===== config.mk =====
export PLATFORM = asap7
export DESIGN_NAME = rcb_contact_debounce
export DESIGN_NICKNAME = d
export VERILOG_FILES = /design/src/rtl/rcb_contact_debounce.sv
export SDC_FILE = /design/constraint.sdc
export NUM_CORES = 1
export LEC_CHECK = 0
export BUFFER_PORTS_ARGS = -buffer_cell BUFx2_ASAP7_75t_R
export CAP_MARGIN = 10
export CORE_UTILIZATION = 62
export CORNER = BC
export CTS_BUF_LIST = BUFx16f_ASAP7_75t_R
export DETAILED_ROUTE_END_ITERATION = 10
export PLACE_DENSITY = 0.93
export SYNTH_ARGS = -nofsm -noshare
export SYNTH_HDL_FRONTEND = slang
export SYNTH_SLANG_ARGS = --single-unit

===== constraint.sdc =====
# times in ps, capacitances in fF
create_clock -name clk_100m -period 260 [get_ports clk_100m]
set_input_delay 26 -clock clk_100m [delete_from_list [all_inputs] [get_ports clk_100m]]
set_output_delay 26 -clock clk_100m [all_outputs]
set_load 2 [all_outputs]

===== src/rtl/rcb_contact_debounce.sv =====
// Dual-contact (NC/NO) switch conditioner: 2-flop sync, tick-based debounce, per-channel REL/PRS/FAULT state machine.
// Latency: DEB_TICKS*TICK_DIV .. (DEB_TICKS+1)*TICK_DIV+3 clocks from a raw contact edge to pressed/event.
// Backpressure: none; outputs are level/pulse status, consumers sample every clock.
//
// Ports:
//   clk_100m     system clock
//   rst_syn      synchronous reset, active-high
//   nc_in/no_in  raw asynchronous NC/NO contacts, one bit per channel
//   fault_clr    per-channel one-clock fault clear request
//   pressed      debounced contact state (1 = NC=0/NO=1)
//   press_evt    one-clock pulse on released->pressed
//   release_evt  one-clock pulse on pressed->released
//   fault        sticky illegal-pair flag
module rcb_contact_debounce #(
    parameter int N_CH        = 8,
    parameter int TICK_DIV    = 100,
    parameter int DEB_TICKS   = 5000,
    parameter int FAULT_TICKS = 20000,
    parameter int CNT_W       = 16
) (
    input  logic            clk_100m,
    input  logic            rst_syn,
    input  logic [N_CH-1:0] nc_in,
    input  logic [N_CH-1:0] no_in,
    input  logic [N_CH-1:0] fault_clr,
    output logic [N_CH-1:0] pressed,
    output logic [N_CH-1:0] press_evt,
    output logic [N_CH-1:0] release_evt,
    output logic [N_CH-1:0] fault
);

    localparam int PW = (TICK_DIV > 1) ? $clog2(TICK_DIV) : 1;

    localparam logic [1:0] CODE_REL = 2'b10;
    localparam logic [1:0] CODE_PRS = 2'b01;

    localparam logic [CNT_W-1:0] DEB_CNT   = CNT_W'(DEB_TICKS);
    localparam logic [CNT_W-1:0] FAULT_CNT = CNT_W'(FAULT_TICKS);
    localparam logic [CNT_W-1:0] CNT_MAX   = '1;
    localparam logic [PW-1:0]    PRESC_TOP = PW'(TICK_DIV - 1);

    typedef enum logic [1:0] {
        ST_REL = 2'd0,
        ST_PRS = 2'd1,
        ST_FLT = 2'd2
    } state_t;

    // Synchroniser stages. Preset to the released code so reset can never
    // present an illegal pair to the candidate logic.
    logic [N_CH-1:0] nc_s1, nc_s2;
    logic [N_CH-1:0] no_s1, no_s2;

    logic [PW-1:0]    presc_q;
    logic             tick;

    logic [1:0]       cand_q  [N_CH];
    logic [CNT_W-1:0] cnt_q   [N_CH];
    state_t           state_q [N_CH];
    state_t           state_d [N_CH];

    logic [N_CH-1:0]  press_d;
    logic [N_CH-1:0]  release_d;

    assign tick = (presc_q == PRESC_TOP);

    // Synchroniser, shared prescaler, candidate/stability tracking.
    always_ff @(posedge clk_100m) begin
        if (rst_syn) begin
            nc_s1   <= '1;
            nc_s2   <= '1;
            no_s1   <= '0;
            no_s2   <= '0;
            presc_q <= '0;
            for (int i = 0; i < N_CH; i++) begin
                cand_q[i] <= CODE_REL;
                cnt_q[i]  <= '0;
            end
        end else begin
            nc_s1   <= nc_in;
            nc_s2   <= nc_s1;
            no_s1   <= no_in;
            no_s2   <= no_s1;
            presc_q <= tick ? '0 : presc_q + PW'(1);
            for (int i = 0; i < N_CH; i++) begin
                // A code change restarts the stability window even on a tick.
                if ({nc_s2[i], no_s2[i]} != cand_q[i]) begin
                    cand_q[i] <= {nc_s2[i], no_s2[i]};
                    cnt_q[i]  <= '0;
                end else if (tick && (cnt_q[i] != CNT_MAX)) begin
                    cnt_q[i]  <= cnt_q[i] + CNT_W'(1);
                end
            end
        end
    end

    // Per-channel state register and registered event pulses.
    always_ff @(posedge clk_100m) begin
        if (rst_syn) begin
            for (int i = 0; i < N_CH; i++) begin
                state_q[i] <= ST_REL;
            end
            press_evt   <= '0;
            release_evt <= '0;
        end else begin
            for (int i = 0; i < N_CH; i++) begin
                state_q[i] <= state_d[i];
            end
            press_evt   <= press_d;
            release_evt <= release_d;
        end
    end

    // Next-state decode. The illegal-code check comes first so a stable bad
    // pair wins from any state; leaving PRESSED this way raises no event.
    always_comb begin
        press_d   = '0;
        release_d = '0;
        for (int i = 0; i < N_CH; i++) begin
            state_d[i] = state_q[i];
            if (((cand_q[i] == 2'b00) || (cand_q[i] == 2'b11)) && (cnt_q[i] >= FAULT_CNT)) begin
                state_d[i] = ST_FLT;
            end else begin
                case (state_q[i])
                    ST_REL: begin
                        if ((cand_q[i] == CODE_PRS) && (cnt_q[i] >= DEB_CNT)) begin
                            state_d[i] = ST_PRS;
                            press_d[i] = 1'b1;
                        end
                    end
                    ST_PRS: begin
                        if ((cand_q[i] == CODE_REL) && (cnt_q[i] >= DEB_CNT)) begin
                            state_d[i]   = ST_REL;
                            release_d[i] = 1'b1;
                        end
                    end
                    ST_FLT: begin
                        // Clear only lands on a settled legal code; otherwise it is dropped.
                        if (fault_clr[i] && (cnt_q[i] >= DEB_CNT)) begin
                            if (cand_q[i] == CODE_REL) begin
                                state_d[i] = ST_REL;
                            end else if (cand_q[i] == CODE_PRS) begin
                                state_d[i] = ST_PRS;
                            end
                        end
                    end
                    default: begin
                        state_d[i] = ST_REL;
                    end
                endcase
            end
        end
    end

    always_comb begin
        pressed = '0;
        fault   = '0;
        for (int i = 0; i < N_CH; i++) begin
            pressed[i] = (state_q[i] == ST_PRS);
            fault[i]   = (state_q[i] == ST_FLT);
        end
    end

endmodule


==> results of run 1 <==
-- sequential cells by signal (all words and copies together) (netlist names) --
register	flops
cand_q	16
cnt_q	128
nc_s1	8
nc_s2	8
no_s1	8
no_s2	8
presc_q	7
press_evt	8
release_evt	8
state_q	16
-- metrics by stage --
step | instance area (µm²) | total power (µW)
after CTS | 172 | 2390
after global routing | 172 | 2420
after floorplan | 159 | 1410
after global placement | 165 | 1430
final | 172 | 2390
after detailed placement | 165 | 1430
-- routing by layer --
metal,vias to the layer above,wire length (µm),track usage (%)
M1,4481,-,-
M2,5997,1060,23.9
M3,650,1430,21.9
M4,53,249,1.81
M5,2,35,1.03
M6,0,0,0
M7,-,0,0
-- synthesized netlist by cell type, drive strengths merged, types with 44 or more instances --
library cell / instances
AND3: 79
OA211: 44
OR3: 68
BUF: 46
NOR2: 57
AO21: 88
AND2: 71
OR4: 45
AND4: 51
OA21: 46
INV: 141
DFFHQN: 215
-- power breakdown --
group	internal, µW	leakage [µW]	switching [µW]
registers	1260	0.0346	11.6
clock network	536	0.00510	448
logic	65.9	0.0718	67.5
total	1860	0.111	527
-- repair_timing --
item | in CTS | in global routing
endpoints found under the hold margin | 16 | 0
hold buffers | 31 | 0
setup endpoints to repair | 0 | 0
-- cell type report --
type	instances	area, µm²
flip-flops and latches	215	62.7
multi-input cells	824	86.5
repair buffers	107	8.08
inverters	141	6.18
fillers	1129	82.5
well taps	118	3.44
clock inverters	6	0.365
clock buffers	15	4.81
-- cells in the final DEF (no fill, tap or decap), drive strengths merged, types with 3 or more instances in the layout --
| master | count |
|---|---|
| NOR2 | 57 |
| AO211 | 3 |
| NAND2 | 37 |
| OR4 | 45 |
| OA31 | 4 |
| NOR3 | 21 |
| XNOR2 | 25 |
| AND5 | 9 |
| OR5 | 10 |
| XOR2 | 23 |
| AO21 | 88 |
| AO32 | 19 |
| AND2 | 71 |
| AND3 | 79 |
| AOI22 | 4 |
| DFFHQN | 215 |
| OAI21 | 34 |
| AOI21 | 17 |
| BUF | 122 |
| AND4 | 51 |
| AO221 | 6 |
| OR2 | 39 |
| OR3 | 68 |
| AOI211 | 11 |
| AO22 | 7 |
| OA21 | 46 |
| INV | 147 |
| OA211 | 44 |
-- worst max-delay path by stage --
stage                            start      endpoint  slack (ps)
after floorplan           cnt_q[0][32]  cnt_q[0][35]          35
after global placement      presc_q[1]  cnt_q[0][53]          23
after detailed placement    presc_q[1]  cnt_q[0][53]          20
after CTS                   presc_q[1]  cnt_q[0][53]          23
after global routing        presc_q[1]  cnt_q[0][53]          14
final                       presc_q[1]  cnt_q[0][53]          19
-- kinds of logic after synthesis --
family	Yosys count	synth area share, %
and+or+nand+nor	489	29.3
AOI/OAI and AO/OA	287	20.3
DFF	215	39.4
buffers and inverters	187	6.14
xor gates and xnor gates	48	4.84
-- worst max-delay path: stages, from the launching register on --
cell      delay [ps]
DFFHQNx1          46
OR4x1             42
OR2x2             41
AO32x1            61
AO21x1            24
AO22x1            18
==> results_dict.tcl, run 1 <==
set metrics [dict create \
    status "complete, no violations" \
    timing.rr.end "cnt_q[0][53]" \
    core_area_um2 255 \
    grt_pass1_wl_um 4580 \
    max_slew.worst_pin.slew_ps 82.7 \
    finalCritPeriodShare_pct 92.8 \
    grt_pass1_vias 10300 \
    p_leak_uw 0.111 \
    yosys.area.top_type_share_pct 39.4 \
    clock.fmax_ghz 4.15 \
    antennaDiodeCount 0 \
    cp.arrival_ps 289 \
    async_flop_share_pct 0 \
    worstSetupPathType "reg -> reg" \
    drcViolationCount 0 \
    io_pins 58 \
    die_w_um 18.0 \
    max_cap_viol_count 0 \
    syn_to_final_growth_pct 8.25 \
    syn_area_um2 159 \
    cts_tree "built" \
    rsz0062_at_grt "no" \
    num_rows 59 \
    clk_latency_ps 53 \
    setup_viol 0 \
    final_util_pct 67.6 \
    required_ps 308 \
    drt_wl_total_um 2770 \
    gp_congestion 0.575 \
    skew_ps 5.46 \
    worstSetupStartpointType "flop" \
    firstDrtPassIters 4 \
    h-tree-depth 1 \
    placedCellCount 1374 \
    period_needed_ps 241 \
    cts_root_buf "BUFx16f" \
    dp_slack_ps 20.4 \
    yosysWarnings 1 \
    crit_path_end_kind "flop" \
    hold_viol 0 \
    cts_sinks 215 \
    grt_usage_pct 10.1 \
    cts_made_buffers 13 \
    clkTransAtPathRegs_ps 13 \
    finalMaxSlewViolations 0 \
    ant_nets 0 \
    start_util_pct 62.4 \
    synth_cell_types 38 \
    yosys.area.top_type "DFFHQNx1" \
    fin_setup_tns_ps 0 \
    nets 1328 \
    irDropWorstVdd_mv 10.8 \
    viasPerCell 7.84 \
    synth_nets 1252 \
    synth_seq_cells 215 \
    crit_fanout 18 \
    dp_hpwl_um 1960 \
    grt_max_degree 26 \
    min_path_type "in -> reg" \
    whs_endpoint "nc_s1[3]" \
    fp.dieArea_um2 324 \
    hp-start "nc_in[3]" \
    reg2regPathDepth 5 \
    synthFlopType "DFFHQNx1" \
    syn_avg_cell_area_um2 0.130 \
    hold_ws_ps 2.41 \
    overflow 0 \
    wire_per_inst_um 1.94 \
    drive_above_1_share_pct 29.7 \
    r2r_slack_ps 19 \
    relSlewSlack_pct 74.1 \
    fin_cells 1426 \
    die_h_um 18.0 \
    yosysSeqAreaShare_pct 39.4 \
    drtIter0Drc 244 \
    cts_resized 0 \
    reg2reg_from "presc_q[1]" \
    port-buffer-count 57 \
    hold_depth 3 \
    netlist_instances 1226 \
    vias 11200 \
    setup_ws_ps 18.8 \
    cts_setup_buffers 0 \
    ys_top_cells_by_area "DFFHQNx1, AO21x1, AND3x1" \
    clock_path_buffers 3 \
    powerDensity_nw_per_um2 13900 \
]
No activity file was read; power rests on OpenSTA's default activity.
==> run 2: changes to the inputs <==
Settings changed: ABC_AREA set to 1.
==> run 2 against run 1 <==
Compared with the run above:
- final cell count rose by 15%
- clock skew fell by 0.31 ps
- critical path depth rose by 4
- largest power group unchanged
==> results_dict.tcl, run 2 <==
set metrics [dict create \
    grt_pass1_wl_um 4680 \
    grt_pass1_vias 11100 \
    relSlewSlack_pct 74.8 \
    port-buffer-count 57 \
    r2r_slack_ps 23 \
    cpPeakStageDelay_ps 49 \
    vias 11200 \
    syn_to_final_growth_pct 6.74 \
    overflow 0 \
    synth_cell_types 42 \
    die_w_um 19.2 \
    final_common_cell "INVx1" \
    wl_m3_um 1440 \
    die_h_um 19.2 \
    slowest_stage "DFFHQNx1" \
    drtIter0Drc 139 \
    timing.rr.end "cnt_q[1][10]" \
    wl_m2_um 1060 \
    max_cap_viol_count 0 \
    cp_common_cell "NAND2x2" \
    ys_top_cells_by_area "DFFHQNx1, OAI21x1, NAND2x1" \
    hold_viol 0 \
    crit_path_end_kind "flop" \
    num_rows 63 \
    crit_fanout 14 \
    max_slew.worst_pin.slew_ps 80.5 \
    viasPerCell 6.81 \
    yosysSeqAreaShare_pct 34.2 \
    reg2regPathDepth 9 \
    hold_depth 5 \
    firstDrtPassIters 6 \
    clkTransAtPathRegs_ps 14 \
    worstSetupStartpointType "flop" \
    yosysWarnings 1 \
    cts_made_buffers 13 \
    cts_root_buf "BUFx16f" \
    synth.most_common_cell "INVx1" \
    design_area_um2 196 \
    startpoint "presc_q[0]" \
    yosys.area.top_type "DFFHQNx1" \
    start_util_pct 62.8 \
    synth_common_cells "INVx1, DFFHQNx1, NAND2x1" \
    place_area_um2 189 \
    clock_path_buffers 3 \
    cts_sinks 215 \
    synth_seq_cells 215 \
    drt_wl_total_um 2710 \
    h-tree-depth 1 \
    ant_nets 0 \
    reg2reg_from "presc_q[0]" \
    cts_tree "built" \
    drive_above_1_share_pct 24.6 \
    fin_setup_tns_ps 0 \
    clock.fmax_ghz 4.21 \
    synth_compound_area_share_pct 17.5 \
    syn_avg_cell_area_um2 0.128 \
    wire_per_inst_um 1.65 \
    skew_ps 5.15 \
    largestRegisters "cnt_q: 128 flops, cand_q: 16 flops, state_q: 16 flops" \
    cp.arrival_ps 275 \
    antennaDiodeCount 0 \
    synth_comb_area_leader "simple AND/OR/NAND/NOR gates" \
    syn_area_um2 184 \
    cp_top_family "simple AND/OR/NAND/NOR gates" \
    worstSetupPathType "reg -> reg" \
    top_register "cnt_q" \
    synthAdderAreaFrac_pct 0 \
    netlist_instances 1432 \
    grt_usage_pct 9.09 \
    path_cells "NOR2x2 -> NAND2x2 -> NOR2x1 -> AND3x4 -> NAND2x2 -> NOR2x1 -> OAI21x1 -> NAND2x2 -> OAI21x1" \
    min_path_type "in -> reg" \
    yosys.area.top_type_share_pct 34.2 \
    grt_max_degree 41 \
    gp_congestion 0.541 \
    required_ps 298 \
    finalMaxSlewViolations 0 \
    powerDensity_nw_per_um2 12100 \
    clk_latency_ps 53 \
    io_pins 58 \
    dp_hpwl_um 2030 \
    critPathCapture "cnt_q[1][10]" \
    rsz0062_at_grt "no" \
    synthFlopType "DFFHQNx1" \
    wl_m4_um 172 \
    cp_num_buf_inv 0 \
    cp_num_cells 9 \
    async_flop_share_pct 0 \
    irDropWorstVdd_mv 5.85 \
    largest_register_ffs 128 \
    nets 1537 \
    cts_resized 0 \
    setup_viol 0 \
    fp.dieArea_um2 369 \
    finalCritPeriodShare_pct 91.3 \
    drcViolationCount 0 \
    synth_nets 1458 \
    p_leak_uw 0.126 \
    synth-simple-area-share_pct 32.6 \
    core_area_um2 292 \
    period_needed_ps 237 \
    status "complete, no violations" \
    synthXorXnorAreaFrac_pct 7.86 \
    mostFrequentLayoutCells "INVx1, DFFHQNx1, NAND2x1" \
]
[run 2: final cells by class]
class | instances | area (µm²)
Inverter | 222 | 9.86
Timing Repair Buffer | 112 | 8.65
Clock inverter | 8 | 0.525
Tap cell | 126 | 3.67
Fill cell | 1345 | 96.2
Sequential cell | 215 | 62.7
Multi-Input combinational cell | 947 | 106
Clock buffer | 13 | 4.17
[run 2: worst min-delay path by stage]
stage	start	slack, ps	endpoint
4_1_cts	fault_clr[0]	1	state_q[0][0]
6_report	fault_clr[6]	4	state_q[1][4]
5_1_grt	fault_clr[5]	4	state_q[1][2]
3_3_place_gp	no_s1[5]	30	no_s2[5]
3_5_place_dp	nc_s1[0]	31	nc_s2[0]
2_1_floorplan	no_in[0]	28	no_s1[0]
[run 2: worst register-to-register path, stage by stage (launching register included)]
cell,delay [ps]
DFFHQNx1,49
NOR2x2,19
NAND2x2,14
NOR2x1,10
AND3x4,23
NAND2x2,14
NOR2x1,20
OAI21x1,20
NAND2x2,34
OAI21x1,19
[run 2: power breakdown]
part | internal (µW) | switching [µW]
logic | 70.4 | 108
clock network | 471 | 451
registers | 1260 | 13.0
[run 2: cell families after synthesis]
| group | count (synthesis) |
|---|---|
| AND/OR/NAND/NOR | 576 |
| AO/OA/AOI/OAI | 281 |
| buffers and inverters | 270 |
| flip-flops | 215 |
| XOR/XNOR | 90 |
[run 2: through the flow]
stage	hold WS, ps	worst slack, ps	utilization, %	instances	total power, µW
after floorplan	28.2	33.6	-	1432	1460
after global placement	30.1	17.6	64.5	1586	1480
after detailed placement	30.7	11.7	64.5	1586	1480
after CTS	1.31	12.3	67.0	1641	2380
after global routing	4.46	11.4	67.1	1643	2420
final	4.39	22.7	67.1	1643	2380
[run 2: what timing repair did]
action | 4_1_cts | 5_1_grt
endpoints found under the hold margin | 18 | 0
endpoints found under the setup margin | 0 | 2
setup buffers | 0 | 2
hold buffers | 34 | 0
[run 2: routing by layer]
layer  global-route usage (%)  vias to the layer above  part of all wire (%)
M1                          -                     4696                     -
M5                       1.28                        0                   1.5
M4                       1.47                       43                   6.4
M3                       20.5                      345                    53
M2                       20.4                     6101                    39
M6                          0                        0                     0
M7                          0                        -                     0
